Note: the PDK is modified. The flow below ran on ASAP7 with modified .lib files, in which the cells' delays, pin capacitances and power were randomly rescaled. The results are therefore not those of the original ASAP7. The other PDK files (.lef, .gds, wire RC) are unchanged.

`src/rtl/hazard_flush_ctrl.sv`:
```
// hazard_flush_ctrl
//   Stall/flush/redirect controller that sits beside the decode stage.
//   - Detects load-use hazards between the decode-stage and execute-stage
//     instructions and inserts a single bubble.
//   - Squashes wrong-path instructions when a branch resolves taken.
//   - Sequences the RET/RTI drain (stack pop) and the interrupt entry
//     (PC push, then vector).
//
// Ports
//   clk            rising-edge clock
//   reset          asynchronous, active-low reset
//   RA_D, RB_D     decode-stage source register indices
//   uses_ra_D/rb_D decode-stage instruction reads RA / RB
//   rd_en_E        execute-stage instruction is a load
//   wr_en_regf_E   execute-stage instruction writes the register file
//   dest_E         execute-stage destination register
//   branch_taken_E branch resolved taken in execute
//   is_ret_E       RET/RTI in execute
//   intr           external interrupt (asynchronous level)
//   stall_F        hold the PC
//   stall_D        hold the IF/ID register
//   flush_D        clear the IF/ID register
//   flush_E        clear the ID/EX register
//   pc_sel         00 PC+1, 01 branch target, 10 popped PC, 11 vector
//   int_push       strobe: push return PC
//   intr_ack       strobe: interrupt accepted (vector cycle)
module hazard_flush_ctrl #(
    parameter int RET_CYCLES = 2
) (
    input  logic       clk,
    input  logic       reset,
    input  logic [1:0] RA_D,
    input  logic [1:0] RB_D,
    input  logic       uses_ra_D,
    input  logic       uses_rb_D,
    input  logic       rd_en_E,
    input  logic       wr_en_regf_E,
    input  logic [1:0] dest_E,
    input  logic       branch_taken_E,
    input  logic       is_ret_E,
    input  logic       intr,
    output logic       stall_F,
    output logic       stall_D,
    output logic       flush_D,
    output logic       flush_E,
    output logic [1:0] pc_sel,
    output logic       int_push,
    output logic       intr_ack
);

    typedef enum logic [1:0] {
        IDLE       = 2'b00,
        RET_DRAIN  = 2'b01,
        INT_PUSH   = 2'b10,
        INT_VECTOR = 2'b11
    } state_t;

    // The first drain cycle already counts, so the counter starts one lower.
    localparam logic [2:0] RET_LOAD = 3'(RET_CYCLES - 1);

    state_t     state;
    state_t     state_next;
    logic [2:0] cnt;
    logic [2:0] cnt_next;

    logic       intr_sync1;
    logic       intr_sync2;
    logic       intr_prev;
    logic       intr_rise;
    logic       pending;
    logic       load_use;

    always_ff @(posedge clk or negedge reset) begin
        if (!reset) begin
            state <= IDLE;
            cnt   <= 3'd0;
        end else begin
            state <= state_next;
            cnt   <= cnt_next;
        end
    end

    // Two-flop synchronizer, then an edge-detect flop on the synchronized level.
    always_ff @(posedge clk or negedge reset) begin
        if (!reset) begin
            intr_sync1 <= 1'b0;
            intr_sync2 <= 1'b0;
            intr_prev  <= 1'b0;
        end else begin
            intr_sync1 <= intr;
            intr_sync2 <= intr_sync1;
            intr_prev  <= intr_sync2;
        end
    end

    assign intr_rise = intr_sync2 & ~intr_prev;

    // A new edge wins over the clear in the vector cycle, so an interrupt
    // raised exactly then is not lost; edges while pending simply merge.
    always_ff @(posedge clk or negedge reset) begin
        if (!reset) begin
            pending <= 1'b0;
        end else begin
            pending <= (pending & (state != INT_VECTOR)) | intr_rise;
        end
    end

    assign load_use = rd_en_E & wr_en_regf_E &
                      ((uses_ra_D & (RA_D == dest_E)) |
                       (uses_rb_D & (RB_D == dest_E)));

    always_comb begin
        state_next = state;
        cnt_next   = cnt;
        stall_F    = 1'b0;
        stall_D    = 1'b0;
        flush_D    = 1'b0;
        flush_E    = 1'b0;
        pc_sel     = 2'b00;
        int_push   = 1'b0;
        intr_ack   = 1'b0;

        // Outputs must be quiet while reset is held, whatever E/D present.
        if (reset) begin
            case (state)
                IDLE: begin
                    if (branch_taken_E) begin
                        flush_D = 1'b1;
                        flush_E = 1'b1;
                        pc_sel  = 2'b01;
                    end else if (is_ret_E) begin
                        flush_D    = 1'b1;
                        flush_E    = 1'b1;
                        stall_F    = 1'b1;
                        cnt_next   = RET_LOAD;
                        state_next = RET_DRAIN;
                    end else if (load_use) begin
                        stall_F = 1'b1;
                        stall_D = 1'b1;
                        flush_E = 1'b1;
                    end else if (pending) begin
                        stall_F    = 1'b1;
                        flush_D    = 1'b1;
                        flush_E    = 1'b1;
                        int_push   = 1'b1;
                        state_next = INT_PUSH;
                    end
                end
                RET_DRAIN: begin
                    flush_D = 1'b1;
                    flush_E = 1'b1;
                    if (cnt != 3'd0) begin
                        stall_F  = 1'b1;
                        cnt_next = cnt - 3'd1;
                    end else begin
                        pc_sel     = 2'b10;
                        state_next = IDLE;
                    end
                end
                INT_PUSH: begin
                    stall_F    = 1'b1;
                    flush_D    = 1'b1;
                    flush_E    = 1'b1;
                    state_next = INT_VECTOR;
                end
                INT_VECTOR: begin
                    pc_sel     = 2'b11;
                    intr_ack   = 1'b1;
                    flush_D    = 1'b1;
                    flush_E    = 1'b1;
                    state_next = IDLE;
                end
                default: state_next = IDLE;
            endcase
        end
    end

endmodule

```
`config.mk`:
```
export PLATFORM = asap7
export DESIGN_NAME = hazard_flush_ctrl
export DESIGN_NICKNAME = d
export VERILOG_FILES = /design/src/rtl/hazard_flush_ctrl.sv
export SDC_FILE = /design/constraint.sdc
export NUM_CORES = 1
export LEC_CHECK = 0
export BC_NLDM_LIB_FILES = /design/modified/asap7sc7p5t_AO_RVT_FF_nldm_211120.lib /design/modified/asap7sc7p5t_INVBUF_RVT_FF_nldm_220122.lib /design/modified/asap7sc7p5t_OA_RVT_FF_nldm_211120.lib /design/modified/asap7sc7p5t_SIMPLE_RVT_FF_nldm_211120.lib /design/modified/asap7sc7p5t_SEQ_RVT_FF_nldm_220123.lib
export BUFFER_PORTS_ARGS = -buffer_cell BUFx2_ASAP7_75t_R
export CORE_MARGIN = 1.2
export CORE_UTILIZATION = 51
export CORNER = BC
export DETAILED_ROUTE_END_ITERATION = 7
export PLACE_DENSITY = 0.77
export SETUP_SLACK_MARGIN = 20.0
export SLEW_MARGIN = 30
export SYNTH_ARGS = -nofsm -noshare
export SYNTH_HDL_FRONTEND = slang
export SYNTH_SLANG_ARGS = --single-unit
```
`constraint.sdc`:
```
# times in ps, capacitances in fF
create_clock -name clk -period 350 [get_ports clk]
set_clock_uncertainty 5 [all_clocks]
set_input_delay 105 -clock clk [delete_from_list [all_inputs] [get_ports clk]]
set_output_delay 105 -clock clk [all_outputs]
set_load 5 [all_outputs]
```
`asap7_excerpts/config.mk`:
```
# Excerpt of asap7/config.mk
# The design's config.mk overrides what is set with ?=.
export DONT_USE_CELLS          = *x1p*_ASAP7* *xp*_ASAP7*
export DONT_USE_CELLS          += SDF* ICG*
export IO_PLACER_H             ?= M4
export IO_PLACER_V             ?= M5
export PLACE_DENSITY ?= 0.60
export MIN_ROUTING_LAYER       ?= M2
export MIN_CLK_ROUTING_LAYER   ?= M4
export MAX_ROUTING_LAYER       ?= M7
```
`asap7_excerpts/tech.lef`:
```
# Excerpt of asap7/lef/asap7_tech_1x_201209.lef
LAYER M1
  TYPE ROUTING ;
  DIRECTION VERTICAL ;
  PITCH 0.036 ;
  WIDTH 0.018 ;
END M1
LAYER M2
  TYPE ROUTING ;
  DIRECTION HORIZONTAL ;
  WIDTH 0.018 ;
  PITCH 0.045 0.036 ;
END M2
LAYER M3
  TYPE ROUTING ;
  DIRECTION VERTICAL ;
  PITCH 0.036 ;
  WIDTH 0.018 ;
END M3
LAYER M4
  TYPE ROUTING ;
  DIRECTION HORIZONTAL ;
  PITCH 0.048 ;
  WIDTH 0.024 ;
END M4
LAYER M5
  TYPE ROUTING ;
  DIRECTION VERTICAL ;
  PITCH 0.048 ;
  WIDTH 0.024 ;
END M5
LAYER M6
  TYPE ROUTING ;
  DIRECTION HORIZONTAL ;
  PITCH 0.064 ;
  WIDTH 0.032 ;
END M6
LAYER M7
  TYPE ROUTING ;
  DIRECTION VERTICAL ;
  PITCH 0.064 ;
  WIDTH 0.032 ;
  TYPE ROUTING ;
  DIRECTION VERTICAL ;
END M7
# Excerpt of asap7/lef/asap7sc7p5t_28_R_1x_220121a.lef
SITE asap7sc7p5t
  CLASS CORE ;
  SIZE 0.054 BY 0.270 ;
END asap7sc7p5t
```
`asap7_excerpts/setRC.tcl`:
```
# Excerpt of asap7/setRC.tcl
# Resistance in kohm and capacitance in fF, per um of wire. Final timing uses extracted values instead.
set_layer_rc -layer M2 -resistance 4.62311E-02 -capacitance 1.84542E-01
set_layer_rc -layer M3 -resistance 3.63251E-02 -capacitance 1.53955E-01
set_layer_rc -layer M4 -resistance 2.03083E-02 -capacitance 1.89434E-01
set_layer_rc -layer M5 -resistance 1.93005E-02 -capacitance 1.71593E-01
set_layer_rc -layer M6 -resistance 1.18619E-02 -capacitance 1.76146E-01
set_layer_rc -layer M7 -resistance 1.25311E-02 -capacitance 1.47030E-01
set_wire_rc -signal -resistance 3.23151E-02 -capacitance 1.73323E-01
set_wire_rc -clock -resistance 5.13971E-02 -capacitance 1.44549E-01
```
`asap7_excerpts/modified/cells.lib`:
```
/* modified .lib: these are not the original PDK's values */
/* Excerpt of the modified library that the flow read. Cells: for some kinds of gate, the type with
   the most instances after synthesis of run 1. Some cells of the worst setup path after synthesis
   of run 1 are included. Some of that path's arcs have their delay table, with only the index
   points near the path's slews and loads. Of an arc's conditions, only those that set its delay on
   the path are kept. Further tables are examples, with their first few index points only. All files
   have the units and conditions of the first. Other cells, attributes and tables are omitted. */
/* /design/modified/asap7sc7p5t_AO_RVT_FF_nldm_211120.lib (modified) */
library (asap7sc7p5t_AO_RVT_FF_nldm_211120) {
  delay_model : table_lookup;
  capacitive_load_unit (1,ff);
  leakage_power_unit : "1pW";
  time_unit : "1ps";
  voltage_unit : "1V";
  input_threshold_pct_fall : 50;
  input_threshold_pct_rise : 50;
  nom_voltage : 0.77;
  output_threshold_pct_fall : 50;
  output_threshold_pct_rise : 50;
  slew_lower_threshold_pct_fall : 10;
  slew_lower_threshold_pct_rise : 10;
  slew_upper_threshold_pct_fall : 90;
  slew_upper_threshold_pct_rise : 90;
  lu_table_template (delay_template_7x7_x1) {
    variable_1 : input_net_transition;
    variable_2 : total_output_net_capacitance;
  }
  cell (AOI21x1_ASAP7_75t_R) {
    area : 0.11664;
    leakage_power () {
      value : 177.744;
    }
    pin (Y) {
      direction : output;
      function : "(!A1 * !B) + (!A2 * !B)";
      max_capacitance : 23.04;
      timing () {
        related_pin : "A1";
        timing_sense : negative_unate;
        timing_type : combinational;
        cell_rise (delay_template_7x7_x1) {
          index_1 ("5, 10");
          index_2 ("0.36, 0.72");
          values ( \
            "8.05699, 9.4559", \
            "9.32627, 10.8814" \
          );
        }
      }
    }
    pin (A1) {
      direction : input;
      capacitance : 1.52494;
    }
    pin (A2) {
      direction : input;
      capacitance : 1.34042;
    }
    pin (B) {
      direction : input;
      capacitance : 1.52719;
    }
  }
}
/* /design/modified/asap7sc7p5t_INVBUF_RVT_FF_nldm_220122.lib (modified) */
library (asap7sc7p5t_INVBUF_RVT_FF_nldm_211120) {
  lu_table_template (delay_template_7x7_x1) {
    variable_1 : input_net_transition;
    variable_2 : total_output_net_capacitance;
  }
  power_lut_template (power_template_7x7_x1) {
    variable_1 : input_transition_time;
    variable_2 : total_output_net_capacitance;
  }
  cell (BUFx12f_ASAP7_75t_R) {
    area : 0.26244;
    leakage_power () {
      value : 913.255;
    }
    pin (Y) {
      direction : output;
      function : "A";
      max_capacitance : 368.64;
      timing () {
        related_pin : "A";
        timing_sense : positive_unate;
        timing_type : combinational;
        cell_rise (delay_template_7x7_x1) {
          index_1 ("5, 10");
          index_2 ("5.76, 11.52, 23.04");
          values ( \
            "20.9497, 24.2594, 29.982", \
            "23.6564, 26.9588, 32.6764" \
          );
        }
      }
    }
    pin (A) {
      direction : input;
      capacitance : 2.26352;
    }
  }
  cell (INVx1_ASAP7_75t_R) {
    area : 0.04374;
    leakage_power () {
      value : 73.7126;
    }
    pin (Y) {
      direction : output;
      function : "!A";
      max_capacitance : 46.08;
      timing () {
        related_pin : "A";
        timing_sense : negative_unate;
        timing_type : combinational;
        cell_rise (delay_template_7x7_x1) {
          index_1 ("5, 10");
          index_2 ("0.72, 1.44");
          values ( \
            "6.12619, 8.45559", \
            "7.86955, 10.4392" \
          );
        }
      }
      internal_power () {
        related_pin : "A";
        rise_power (power_template_7x7_x1) {
          index_1 ("5, 10, 20");
          index_2 ("0.72, 1.44, 2.88");
          values ( \
            "0.148308, 0.152744, 0.156383", \
            "0.142795, 0.145465, 0.148167", \
            "0.144721, 0.145764, 0.146634" \
          );
        }
      }
    }
    pin (A) {
      direction : input;
      capacitance : 0.567484;
    }
  }
}
/* /design/modified/asap7sc7p5t_OA_RVT_FF_nldm_211120.lib (modified) */
library (asap7sc7p5t_OA_RVT_FF_nldm_211120) {
  lu_table_template (delay_template_7x7_x1) {
    variable_1 : input_net_transition;
    variable_2 : total_output_net_capacitance;
  }
  cell (OA21x2_ASAP7_75t_R) {
    area : 0.10206;
    leakage_power () {
      value : 271.12;
    }
    pin (Y) {
      direction : output;
      function : "(A1 * B) + (A2 * B)";
      max_capacitance : 92.16;
      timing () {
        related_pin : "A1";
        timing_sense : positive_unate;
        timing_type : combinational;
        cell_rise (delay_template_7x7_x1) {
          index_1 ("5, 10, 20");
          index_2 ("1.44, 2.88, 5.76");
          values ( \
            "16.5691, 19.25, 23.842", \
            "18.1173, 20.7988, 25.3873", \
            "21.0857, 23.7396, 28.3187" \
          );
        }
      }
    }
    pin (A1) {
      direction : input;
      capacitance : 0.575072;
    }
    pin (A2) {
      direction : input;
      capacitance : 0.603096;
    }
    pin (B) {
      direction : input;
      capacitance : 0.591779;
    }
  }
}
/* /design/modified/asap7sc7p5t_SIMPLE_RVT_FF_nldm_211120.lib (modified) */
library (asap7sc7p5t_SIMPLE_RVT_FF_nldm_250407) {
  lu_table_template (delay_template_7x7) {
    variable_1 : input_net_transition;
    variable_2 : total_output_net_capacitance;
  }
  power_lut_template (power_template_7x7) {
    variable_1 : input_transition_time;
    variable_2 : total_output_net_capacitance;
  }
  cell (AND3x1_ASAP7_75t_R) {
    area : 0.08748;
    cell_leakage_power : 131.544;
    leakage_power () {
      value : 131.544;
    }
    pin (Y) {
      direction : output;
      function : "(A * B * C)";
      max_capacitance : 46.08;
    }
    pin (A) {
      direction : input;
      capacitance : 0.699055;
    }
    pin (B) {
      direction : input;
      capacitance : 0.655318;
    }
    pin (C) {
      direction : input;
      capacitance : 0.690596;
    }
  }
  cell (AND5x1_ASAP7_75t_R) {
    area : 0.11664;
    pin (Y) {
      direction : output;
      function : "(A * B * C * D * E)";
      max_capacitance : 368.64;
      timing () {
        related_pin : "E";
        timing_sense : positive_unate;
        timing_type : combinational;
        cell_fall (delay_template_7x7) {
          index_1 ("10, 20, 40");
          index_2 ("5.76, 11.52");
          values ( \
            "34.0514, 49.0331", \
            "37.8282, 52.7952", \
            "44.3129, 59.2905" \
          );
        }
      }
    }
    pin (A) {
      direction : input;
      capacitance : 0.605386;
    }
    pin (B) {
      direction : input;
      capacitance : 0.557512;
    }
    pin (C) {
      direction : input;
      capacitance : 0.556;
    }
    pin (D) {
      direction : input;
      capacitance : 0.555655;
    }
    pin (E) {
      direction : input;
      capacitance : 0.599633;
    }
  }
  cell (NAND2x1_ASAP7_75t_R) {
    area : 0.08748;
    cell_leakage_power : 145.315;
    leakage_power () {
      value : 145.315;
    }
    pin (Y) {
      direction : output;
      function : "(!A) + (!B)";
      max_capacitance : 46.08;
      timing () {
        related_pin : "A";
        timing_sense : negative_unate;
        timing_type : combinational;
        cell_rise (delay_template_7x7) {
          index_1 ("5, 10");
          index_2 ("0.72, 1.44, 2.88");
          values ( \
            "12.9507, 16.2945, 22.7943", \
            "15.6879, 19.0517, 25.5958" \
          );
        }
      }
    }
    pin (A) {
      direction : input;
      capacitance : 1.31636;
    }
    pin (B) {
      direction : input;
      capacitance : 1.31827;
    }
  }
  cell (NOR2x1_ASAP7_75t_R) {
    area : 0.08748;
    cell_leakage_power : 55.9649;
    leakage_power () {
      value : 55.9649;
    }
    pin (Y) {
      direction : output;
      function : "(!A * !B)";
      max_capacitance : 46.08;
      timing () {
        related_pin : "B";
        timing_sense : negative_unate;
        timing_type : combinational;
        cell_rise (delay_template_7x7) {
          index_1 ("20, 40");
          index_2 ("2.88, 5.76");
          values ( \
            "25.5347, 37.2244", \
            "32.6619, 46.9406" \
          );
        }
      }
    }
    pin (A) {
      direction : input;
      capacitance : 0.99139;
    }
    pin (B) {
      direction : input;
      capacitance : 1.00481;
    }
  }
  cell (OR3x1_ASAP7_75t_R) {
    area : 0.08748;
    pin (Y) {
      direction : output;
      function : "(A) + (B) + (C)";
      max_capacitance : 46.08;
      timing () {
        related_pin : "C";
        timing_sense : positive_unate;
        timing_type : combinational;
        cell_fall (delay_template_7x7) {
          index_1 ("10, 20");
          index_2 ("0.72, 1.44, 2.88");
          values ( \
            "31.1551, 35.0299, 41.4598", \
            "33.7262, 37.5831, 44.016" \
          );
        }
      }
    }
    pin (A) {
      direction : input;
      capacitance : 0.62101;
    }
    pin (B) {
      direction : input;
      capacitance : 0.582528;
    }
    pin (C) {
      direction : input;
      capacitance : 0.613955;
    }
  }
  cell (OR4x1_ASAP7_75t_R) {
    area : 0.10206;
    cell_leakage_power : 155.019;
    leakage_power () {
      value : 155.019;
    }
    pin (Y) {
      direction : output;
      function : "(A) + (B) + (C) + (D)";
      max_capacitance : 46.08;
    }
    pin (A) {
      direction : input;
      capacitance : 0.624084;
    }
    pin (B) {
      direction : input;
      capacitance : 0.582963;
    }
    pin (C) {
      direction : input;
      capacitance : 0.581717;
    }
    pin (D) {
      direction : input;
      capacitance : 0.598921;
    }
  }
  cell (TIEHIx1_ASAP7_75t_R) {
    area : 0.04374;
    cell_leakage_power : 1.40105;
    leakage_power () {
      value : 1.40105;
    }
    pin (H) {
      direction : output;
      function : "1";
    }
  }
  cell (XNOR2x2_ASAP7_75t_R) {
    area : 0.16038;
    cell_leakage_power : 237.722;
    leakage_power () {
      value : 237.722;
    }
    pin (Y) {
      direction : output;
      function : "(A * B) + (!A * !B)";
      max_capacitance : 92.16;
      timing () {
        related_pin : "B";
        timing_sense : negative_unate;
        timing_type : combinational;
        when : "!A";
        cell_fall (delay_template_7x7) {
          index_1 ("5, 10, 20");
          index_2 ("1.44, 2.88");
          values ( \
            "38.068, 42.0898", \
            "39.9282, 43.942", \
            "42.8891, 46.905" \
          );
        }
      }
      internal_power () {
        related_pin : "B";
        rise_power (power_template_7x7) {
          index_1 ("5, 10, 20");
          index_2 ("1.44, 2.88");
          values ( \
            "0.832819, 0.845962", \
            "0.824863, 0.83722", \
            "0.82004, 0.832644" \
          );
        }
      }
    }
    pin (A) {
      direction : input;
      capacitance : 1.21211;
    }
    pin (B) {
      direction : input;
      capacitance : 1.13606;
    }
  }
}
/* /design/modified/asap7sc7p5t_SEQ_RVT_FF_nldm_220123.lib (modified) */
library (asap7sc7p5t_SEQ_RVT_FF_nldm_220123) {
  lu_table_template (delay_template_7x7) {
    variable_1 : input_net_transition;
    variable_2 : total_output_net_capacitance;
  }
  power_lut_template (passive_power_template_7x1) {
    variable_1 : input_transition_time;
  }
  cell (DFFASRHQNx1_ASAP7_75t_R) {
    area : 0.37908;
    leakage_power () {
      value : 348.928;
    }
    pin (QN) {
      direction : output;
      function : "IQN";
      max_capacitance : 46.08;
      timing () {
        related_pin : "CLK";
        timing_sense : non_unate;
        timing_type : rising_edge;
        cell_rise (delay_template_7x7) {
          index_1 ("5, 10");
          index_2 ("0.72, 1.44, 2.88");
          values ( \
            "39.8994, 43.7139, 50.0098", \
            "41.5357, 45.3611, 51.6601" \
          );
        }
      }
    }
    pin (CLK) {
      direction : input;
      capacitance : 0.558499;
      internal_power () {
        when : "(!D * !RESETN * !SETN * !QN)";
        rise_power (passive_power_template_7x1) {
          index_1 ("5, 10");
          values ( \
            "0.30105, 0.296694" \
          );
        }
      }
    }
    pin (D) {
      direction : input;
      capacitance : 0.692006;
    }
    pin (RESETN) {
      direction : input;
      capacitance : 0.891229;
    }
    pin (SETN) {
      direction : input;
      capacitance : 1.29255;
    }
    ff (IQN,IQNN) {
      clear : "!SETN";
      clocked_on : "CLK";
      next_state : "!D";
      preset : "!RESETN";
    }
  }
}
```
The following results are with the modified .lib, not the original.
Cells and area after synthesis of run 1, for the excerpt's cell types:

Instances and area
* INVx1: count 11, total area 0.481 um^2
* DFFASRHQNx1: count 9, total area 3.412 um^2
* AND3x1: count 5, total area 0.437 um^2
* NOR2x1: count 5, total area 0.437 um^2
* XNOR2x2: count 4, total area 0.642 um^2
* AOI21x1: count 4, total area 0.467 um^2
* NAND2x1: count 4, total area 0.350 um^2
* OA21x2: count 3, total area 0.306 um^2
* OR4x1: count 3, total area 0.306 um^2
* AND5x1: count 2, total area 0.233 um^2
* BUFx12f: count 1, total area 0.262 um^2
* OR3x1: count 1, total area 0.087 um^2
* TIEHIx1: count 1, total area 0.044 um^2
* types not in the excerpt (13): count 19, total area 2.216 um^2
* all cells: count 72, total area 9.681 um^2

Worst setup path after synthesis of run 1, arc by arc:

OpenSTA, ideal clock, no wires.

* path type: in2out
* arrival at the input port: 105.0 ps

Arcs
* XNOR2x2: arc B -> Y, transitions rise -> fall, slew at the input 0.0 ps, fanout 1, load capacitance 0.59 fF, cell delay 33.8 ps
* AND5x1: arc E -> Y, transitions fall -> fall, slew at the input 10.1 ps, fanout 3, load capacitance 1.69 fF, cell delay 23.5 ps
* OR3x1: arc C -> Y, transitions fall -> fall, slew at the input 12.9 ps, fanout 2, load capacitance 2.34 fF, cell delay 39.8 ps
* NOR2x1: arc B -> Y, transitions fall -> rise, slew at the input 25.6 ps, fanout 1, load capacitance 5.00 fF, cell delay 36.7 ps

* arrival time: 238.8 ps
* data required time: 240.0 ps
* slack: 1.2 ps

The following results are with the modified .lib, not the original.
==> out/results.ini, run 1 <==
[worst_setup_path]
worst-path-max-fanout = 3
worst_ep_required_time_ps = 240
crit_path_start_kind = primary input
cp-end-kind = output pin
reg2reg_from = state[0]
reg2reg_depth = 5
cp_num_cells = 6
worstPathCellList = BUFx3 > XNOR2x2 > AND5x1 > OR3x1 > NOR2x1 > BUFx6f
cp.arrival_ps = 276
slowest_stage = OR3x1
crit_type = primary input to output pin
critPathBufInv = 2
cp_top_family = simple AND/OR/NAND/NOR gates
r2r-end = cnt[1]
max_stage_delay_ps = 41
crit_start = RB_D[1]
rrSetupSlack_ps = 95
endpoint = int_push

[routing]
via_per_inst = 5.735
drt_iter0_drc = 7
wirelength_um = 234
wl_m4_um = 24
firstDrtPassIters = 2
wl_m3_um = 128
ant_nets = 0
wl_m2_um = 65
drc = 0
wire_per_inst_um = 1.592
vias = 843

[outcome]
violations = setup timing
status = finished with violations

[floorplanning]
io_pins = 23
dieArea_um2 = 45.64
start_util = 0.5603
fp.dieH_um = 6.756
rows = 15
fp.dieW_um = 6.756
core_um2 = 17.28

[synthesis]
yosysTopAreaCell = DFFASRHQNx1
yosysTopAreaCellShare = 0.3524
synth_area_um2 = 9.681
netlist_instances = 72
seq_area_frac_synth = 0.3524
synthArstFlopShare = 1.000
synth-main-ff-cell = DFFASRHQNx1
synth_area_leaders = DFFASRHQNx1 35%, XNOR2x2 6.6%, INVx1 5.0%
synth.ff_latch_count = 9
yosysUniqueCellTypes = 26
avgSynthCellArea_um2 = 0.1345
synth_warnings = 1

[cells_and_area]
fin_area_um2 = 14.74
multi_input_area_um2 = 5.205
syn_to_final_growth_pct = 52.26
n_fill_cell = 72
diodes = 0
final_cell_mix = 16 x BUFx3, 12 x INVx1, 11 x BUFx2, 11 x BUFx6f
drive_gt1_frac = 0.5043
final_cells = 147
fin_nets = 133
final_common_cell = BUFx3
seq_area_um2 = 3.412

[clocking]
cts_tree = done
cts-root-buf = BUFx2
ctsHoldBuffers = 0
cts_sinks = 9
cts_inserted_buffers = 3
ctsLongestPathBuffers = 2
clock_latency_ps = 53
ctsHtreeMaxLevel = 1
clk_pin_slew_ps = 23

[global_routing]
grt_pass1_vias = 892
grt_overflow = 0
grt_max_degree = 11
grt_pass1_wl_um = 365
grtUsageTotal = 0.06712

[hold_path]
hp-class = flip-flop to flip-flop

[placement]
post_dp_cell_area_um2 = 12.70
place_inst = 137
dp_slack_ps = -52.86
port_buffers = 22
gp_congestion = 0.4978
dpl.hpwl_um = 176

[sta]
fin_tns_setup_ps = -172.5
period_needed_ps = 386.3
finalSetupViolations = 6
worstMarginPinSlew_ps = 92.09
hold_viol = 0
slew_violations = 0
timing.hold.ws_ps = 30.40
rsz0062_at_grt = yes
relSlewSlack = 0.7122
finalWorstSetupSlack_ps = -36.28
fmax_mhz = 2589
final.period_utilization = 1.104

[pwr]
leakagePower_nw = 16.84
max-vdd-ir-drop_mv = 5.734
powerDensity_nw_per_um2 = 16600

[flow_run]
drv_cap = 0

==> kinds of logic after synthesis <==
group / share of synthesized area
XOR/XNOR: 0.06627
other: 0.004518
buffers and inverters: 0.1130
AO/OA/AOI/OAI: 0.1295
flip-flops: 0.3524
AND/OR/NAND/NOR: 0.3343
==> Yosys cell counts (2+ instances only) <==
cell,n
NOR2x1,5
AND5x1,2
INVx1,11
AND3x1,5
DFFASRHQNx1,9
AO21x1,3
XNOR2x2,4
OA21x2,3
AOI21x1,4
NAND2x1,4
OR4x1,3
OR5x1,2
AND2x2,4
==> layer usage <==
metal  vias up  part of all wire  track usage
M1         320                 -            -
M2         440              0.28       0.1037
M3          64              0.55       0.1542
M4          19              0.10      0.03842
M5           0             0.064      0.02964
M6           0                 0            0
M7           -                 0            0
==> metrics by stage <==
step / util / power [mW]
after floorplan: - / 0.1695
after global placement: 0.7350 / 0.1836
after detailed placement: 0.7350 / 0.1854
after CTS: 0.8380 / 0.2350
after global routing: 0.8532 / 0.2536
final: 0.8532 / 0.2447
==> cell type report <==
cell class                      count  area share
Clock buffer                        3     0.01484
Clock inverter                      1    0.002967
Inverter                           11     0.03264
Multi-Input combinational cell     47      0.3531
Sequential cell                     9      0.2315
Tap cell                           30     0.05935
Tie cell                            9     0.02671
Timing Repair Buffer               37      0.2789
==> how the worst min path moves through the flow <==
stage / start / end / slack, ps / depth (start not counted)
final: intr_sync1 / intr_sync2 / 30 / 1
after CTS: intr_sync1 / intr_sync2 / 31 / 1
after detailed placement: intr_sync1 / intr_sync2 / 31 / 1
after global routing: intr_sync1 / intr_sync2 / 32 / 1
after floorplan: intr_sync1 / intr_sync2 / 29 / 1
after global placement: intr_sync1 / intr_sync2 / 30 / 1
==> sequential cells by signal, indices dropped and copies added (netlist names) <==
register	count
intr_sync2	1
state	2
intr_sync1	1
pending	1
cnt	3
intr_prev	1
==> timing repair <==
| action | in CTS | in global routing |
|---|---|---|
| gates resized for setup | 40 | 0 |
| setup buffers | 3 | 3 |
| pin swaps | 8 | 3 |
| setup endpoints to repair | 8 | 8 |
==> power breakdown <==
part           leakage [nW]  internal, mW  switching, mW
clock network         0.265        0.0116         0.0135
registers              1.93        0.0452         0.0240
logic                  14.7        0.0789         0.0714
total                  16.8         0.136          0.109
Note: power is estimated with default switching activity, not from simulation.
==> run 2: changes to the inputs <==
==> constraint.sdc (replaced) <==
# times in ps, capacitances in fF
create_clock -name clk -period 350 [get_ports clk]
set_clock_uncertainty 5 [all_clocks]
set_input_delay 35 -clock clk [delete_from_list [all_inputs] [get_ports clk]]
set_output_delay 35 -clock clk [all_outputs]
set_load 5 [all_outputs]
The following results are with the modified .lib, not the original.
==> run 2 against run 1 <==
Count of clock-buffer cells in the layout did not move. Utilization fell by 14 points. Register-to-register slack got worse by 2 ps. The flow now finishes without violations. Sequential share of layout area rose by 4.6 points. Highest routed layer unchanged. Hold slack got worse by 27 ps. First-iteration DRC count rose by 100%. Power fell by 20%.
==> out/results.ini, run 2 (same netlist as run 1, synthesis figures left out) <==
[outcome]
status = completed

[sta]
relSlewSlack = 0.6642  ; -0.04806
finalWorstSetupSlack_ps = 29.87  ; +66.14 ps
slew_violations = 0  ; unchanged
worstMarginPinSlew_ps = 107.5  ; +15.38 ps
rsz0062_at_grt = no
period_needed_ps = 320.1  ; -66.14 ps
fmax_mhz = 3124  ; +21%
timing.hold.ws_ps = 3.492  ; -26.90 ps
final.period_utilization = 0.9147  ; -0.1890
finalSetupViolations = 0  ; -6
fin_tns_setup_ps = 0  ; +172.5 ps
hold_viol = 0  ; unchanged

[cells_and_area]
multi_input_area_um2 = 5.132  ; -1.4%
fin_nets = 120  ; -9.8%
final_common_cell = BUFx2
drive_gt1_frac = 0.4231  ; -0.08120
n_fill_cell = 93  ; +29%
seq_area_um2 = 3.412  ; unchanged
syn_to_final_growth_pct = 27.11
largest_reg_flops = 3  ; unchanged
final_cells = 134  ; -8.8%
final_cell_mix = 27 x BUFx2, 12 x INVx1, 9 x DFFASRHQNx1, 9 x TIEHIx1
top_register = cnt
reg.largest.list = cnt x3, state x2
diodes = 0  ; unchanged

[clocking]
cts_inserted_buffers = 3  ; unchanged
clk_pin_slew_ps = 23  ; about the same
ctsLongestPathBuffers = 2  ; unchanged
clock_latency_ps = 53  ; about the same
cts_sinks = 9  ; unchanged
cts-root-buf = BUFx2
ctsHtreeMaxLevel = 1  ; unchanged
cts_tree = done
post_cts.repair.setup_buffers = 0  ; -3

[global_routing]
grt_max_degree = 19  ; +8
grt_pass1_vias = 708  ; -21%
grt_overflow = 0  ; unchanged
grt_pass1_wl_um = 275  ; -25%
grt.busiest_layer = M3
use_m4 = 0.02690  ; -0.01153
grtUsageTotal = 0.04927  ; -0.01785
grt_use_m3 = 0.09692  ; -0.05727
grt_use_m2 = 0.08518  ; -0.01856

[placement]
dp_slack_ps = 87.79  ; +140.6 ps
dpl.hpwl_um = 140.9  ; -20%
gp_congestion = 0.4827  ; -3.0%
place_inst = 128  ; -6.6%
port_buffers = 22  ; unchanged

[routing]
wire_per_inst_um = 1.231  ; -23%
via_per_inst = 5.425  ; -5.4%
firstDrtPassIters = 2  ; unchanged
wirelength_um = 165  ; -29%
drt_iter0_drc = 14  ; +7
ant_nets = 0  ; unchanged
drc = 0  ; unchanged
vias = 727  ; -14%

[worst_setup_path]
worst_ep_required_time_ps = 310  ; +70 ps
rrSetupSlack_ps = 94  ; -2 ps
worst-path-max-fanout = 11  ; +8
crit_path_start_kind = flip-flop
cp.arrival_ps = 280  ; +4 ps
cp-end-kind = output pin
crit_type = flip-flop to output pin

[floorplanning]
start_util = 0.5603  ; unchanged
core_um2 = 17.28  ; unchanged
rows = 15  ; unchanged
fp.dieW_um = 6.756  ; unchanged
io_pins = 23  ; unchanged
dieArea_um2 = 45.64  ; unchanged
fp.dieH_um = 6.756  ; unchanged

[flow_run]
drv_cap = 0  ; unchanged

[pwr]
max-vdd-ir-drop_mv = 4.940  ; -14%
powerDensity_nw_per_um2 = 15910  ; -4.1%
power.total_uw = 195.8  ; -20%
leakagePower_nw = 12.26  ; -27%

[hold_path]
hp-class = primary input to flip-flop

-- run 2: cell count changes in the layout (fill, tap and decap cells not counted), moves of 2 or more --
cell / delta
BUFx2: +16
BUFx3: -16
BUFx12f: -2
BUFx6f: -11
-- run 2: report_power, final --
part | internal [mW] | switching, mW | total [mW]
Sequential | 0.0452 | 0.0297 | 0.0749
Combinational | 0.0428 | 0.0534 | 0.0962
Clock | 0.0116 | 0.0131 | 0.0247
Total | 0.0996 | 0.0962 | 0.196
-- run 2: repair_timing --
item / in CTS / in global routing
endpoints found under the hold margin: 10 / 0
hold buffers: 2 / 0
resized for setup: 0 / 0
-- run 2: per-layer routing --
layer | wire (µm) | part of all wire | vias up
M1 | - | - | 294
M4 | 15 | 0.091 | 22
M6 | 0 | 0 | 0
M5 | 17 | 0.10 | 0
M7 | 0 | 0 | -
M3 | 83 | 0.50 | 46
M2 | 48 | 0.29 | 365
-- run 2: area by class of cell --
type,count,share of cell area
flip-flops and latches,9,0.2773
clock inverters,1,0.003555
tie cells,9,0.03199
clock buffers,3,0.01777
well taps,30,0.07109
repair buffers,24,0.1422
inverters,11,0.03910
multi-input cells,47,0.4171
-- run 2: final timing paths --
check,to,depth (start not counted),startpoint
worst max-delay path,stall_F,5,state[0]
worst min-delay path,intr_sync1,2,intr
worst max register to register,cnt[1],4,state[0]
worst min register to register,intr_sync2,1,intr_sync1
max in group asynchronous,state[0],2,reset
min in group asynchronous,intr_sync1,2,reset
-- run 2: stage by stage --
step | cell area (µm²) | util
CTS | 12.31 | 0.7122
detailed placement | 11.90 | 0.6886
finish | 12.31 | 0.7122
global route | 12.31 | 0.7122
global placement | 11.90 | 0.6886
floorplan | 10.03 | -
-- run 2: worst max-delay path, cell delays in order, from the launching register on --
cell,delay (ps)
DFFASRHQNx1,85
INVx1,20
AND3x1,20
OR4x1,40
OA211x2,24
BUFx2,35
==> run 3: changes to the inputs <==
Settings changed: CORE_UTILIZATION 51 to 55, PLACE_DENSITY 0.77 to 0.82, RECOVER_POWER from default to 25.
Clock period 350 ps to 380 ps, I/O delays scaled along.
The following results are with the modified .lib, not the original.
==> run 3 against run 2 <==
Clock power down 5%. Cell count fell by 1.5%. Critical path type unchanged. Highest routed layer unchanged. Die area decreased by 4.7%.
==> out/results.ini, run 3 (same netlist as run 1, synthesis figures left out) <==
[outcome]
status = completed

[floorplanning]
core_um2 = 15.51  ; -10%
fp.dieW_um = 6.595  ; -2.4%
start_util = 0.6241  ; +0.06372
rows = 14  ; -1
io_pins = 23  ; unchanged
dieArea_um2 = 43.49  ; -4.7%
fp.dieH_um = 6.595  ; -2.4%

[clocking]
ctsLongestPathBuffers = 2  ; unchanged
post_cts.repair.setup_buffers = 0  ; unchanged
cts_tree = done
clock_latency_ps = 53  ; about the same
cts_inserted_buffers = 3  ; unchanged
clk_pin_slew_ps = 24  ; +2 ps
ctsHtreeMaxLevel = 1  ; unchanged
cts-root-buf = BUFx2
cts_sinks = 9  ; unchanged
cts.repair.resized = 0  ; unchanged

[routing]
drt_iter0_drc = 5  ; -9
top_layer = M5
wirelength_um = 176  ; +6.7%
ant_nets = 0  ; unchanged
wl_m4_um = 29  ; +93%
wl_m3_um = 83  ; unchanged
wl_m2_um = 58  ; +21%
firstDrtPassIters = 2  ; unchanged
drc = 0  ; unchanged
wire_per_inst_um = 1.333  ; +8.3%
vias = 762  ; +4.8%
via_per_inst = 5.773  ; +6.4%

[pwr]
max-vdd-ir-drop_mv = 3.666  ; -26%
leakagePower_nw = 12.26  ; unchanged
powerDensity_nw_per_um2 = 14780  ; -7.1%

[sta]
fin_tns_setup_ps = 0  ; unchanged
slew_violations = 0  ; unchanged
finalSetupViolations = 0  ; unchanged
period_needed_ps = 324.2
fmax_mhz = 3085
rsz0062_at_grt = no
worstMarginPinSlew_ps = 109.0  ; +1.483 ps
hold_viol = 0  ; unchanged
relSlewSlack = 0.6595  ; -0.004634
final.period_utilization = 0.8531
timing.hold.ws_ps = 7.322  ; +3.830 ps

[cells_and_area]
reg.largest.list = cnt x3, state x2
final_common_cell = BUFx2
fin_nets = 120  ; unchanged
syn_to_final_growth_pct = 26.51
top_register = cnt
finish.utilization = 0.7895  ; +0.07724
diodes = 0  ; unchanged
n_fill_cell = 81  ; -13%
final_cell_mix = 27 x BUFx2, 12 x INVx1, 9 x DFFASRHQNx1, 9 x TIEHIx1
largest_reg_flops = 3  ; unchanged
drive_gt1_frac = 0.4231  ; unchanged

[worst_setup_path]
worst-path-max-fanout = 11  ; unchanged
crit_type = flip-flop to output pin
worst_ep_required_time_ps = 337  ; +27 ps
cp-end-kind = output pin
cp.arrival_ps = 281  ; about the same
crit_path_start_kind = flip-flop

[global_routing]
grt_max_degree = 19  ; unchanged
grt_overflow = 0  ; unchanged
grt_pass1_wl_um = 305  ; +11%
grt_pass1_vias = 714  ; +0.85%
grtUsageTotal = 0.05665  ; +0.007379

[placement]
dpl.hpwl_um = 146  ; +3.6%
port_buffers = 22  ; unchanged
gp_congestion = 0.4945  ; +2.4%

[flow_run]
drv_cap = 0  ; unchanged

[hold_path]
hp-class = primary input to flip-flop

-- run 3: cell counts in the layout (fill, tap and decap cells not counted) --
No cell type changed its count.
-- run 3: worst paths after layout --
check | start | to | slack (ps) | depth (start not counted)
worst max-delay path | state[0] | stall_F | 56 | 5
worst min-delay path | intr | intr_sync1 | 7 | 2
worst max register to register | state[0] | cnt[1] | 126 | 4
worst min register to register | intr_sync1 | intr_sync2 | 30 | 1
max in group asynchronous | reset | pending | 325 | 2
min in group asynchronous | reset | cnt[0] | 20 | 2
-- run 3: timing repair --
item | in CTS | in global routing
setup endpoints to repair | 0 | 0
hold buffers | 2 | 0
hold endpoints to repair | 5 | 0
-- run 3: power by group --
group	total, mW	switching, mW	internal, mW
sequential	0.0689	0.0272	0.0416
clock	0.0235	0.0128	0.0107
combinational	0.0886	0.0492	0.0394
-- run 3: cell type report --
class | instances | area [µm²] | area share
Tap cell | 28 | 0.8165 | 0.06667
Timing Repair Buffer | 24 | 1.750 | 0.1429
Sequential cell | 9 | 3.412 | 0.2786
Clock inverter | 1 | 0.04374 | 0.003571
Inverter | 11 | 0.4811 | 0.03929
Tie cell | 9 | 0.3937 | 0.03214
Clock buffer | 3 | 0.2187 | 0.01786
Multi-Input combinational cell | 47 | 5.132 | 0.4190
-- run 3: per-stage QoR --
stage / instances / setup slack, ps / instance area, µm² / power (mW)
after floorplan: 80 / 140.7 / 10.03 / 0.1561
after global placement: 126 / 113.2 / 11.84 / 0.1569
after detailed placement: 126 / 111.6 / 11.84 / 0.1580
after CTS: 132 / 55.73 / 12.25 / 0.1819
after global routing: 132 / 46.52 / 12.25 / 0.1888
final: 132 / 55.81 / 12.25 / 0.1810
-- run 3: critical path, stage by stage, from the launching register on --
cell	delay, ps
DFFASRHQNx1	86
INVx1	20
AND3x1	21
OR4x1	40
OA211x2	24
BUFx2	35
-- run 3: per-layer routing --
layer  vias up  GRT usage
M1         294          -
M2         400     0.1021
M3          59     0.1116
M4           9    0.04352
M5           0    0.02132
M6           0          0
M7           -          0
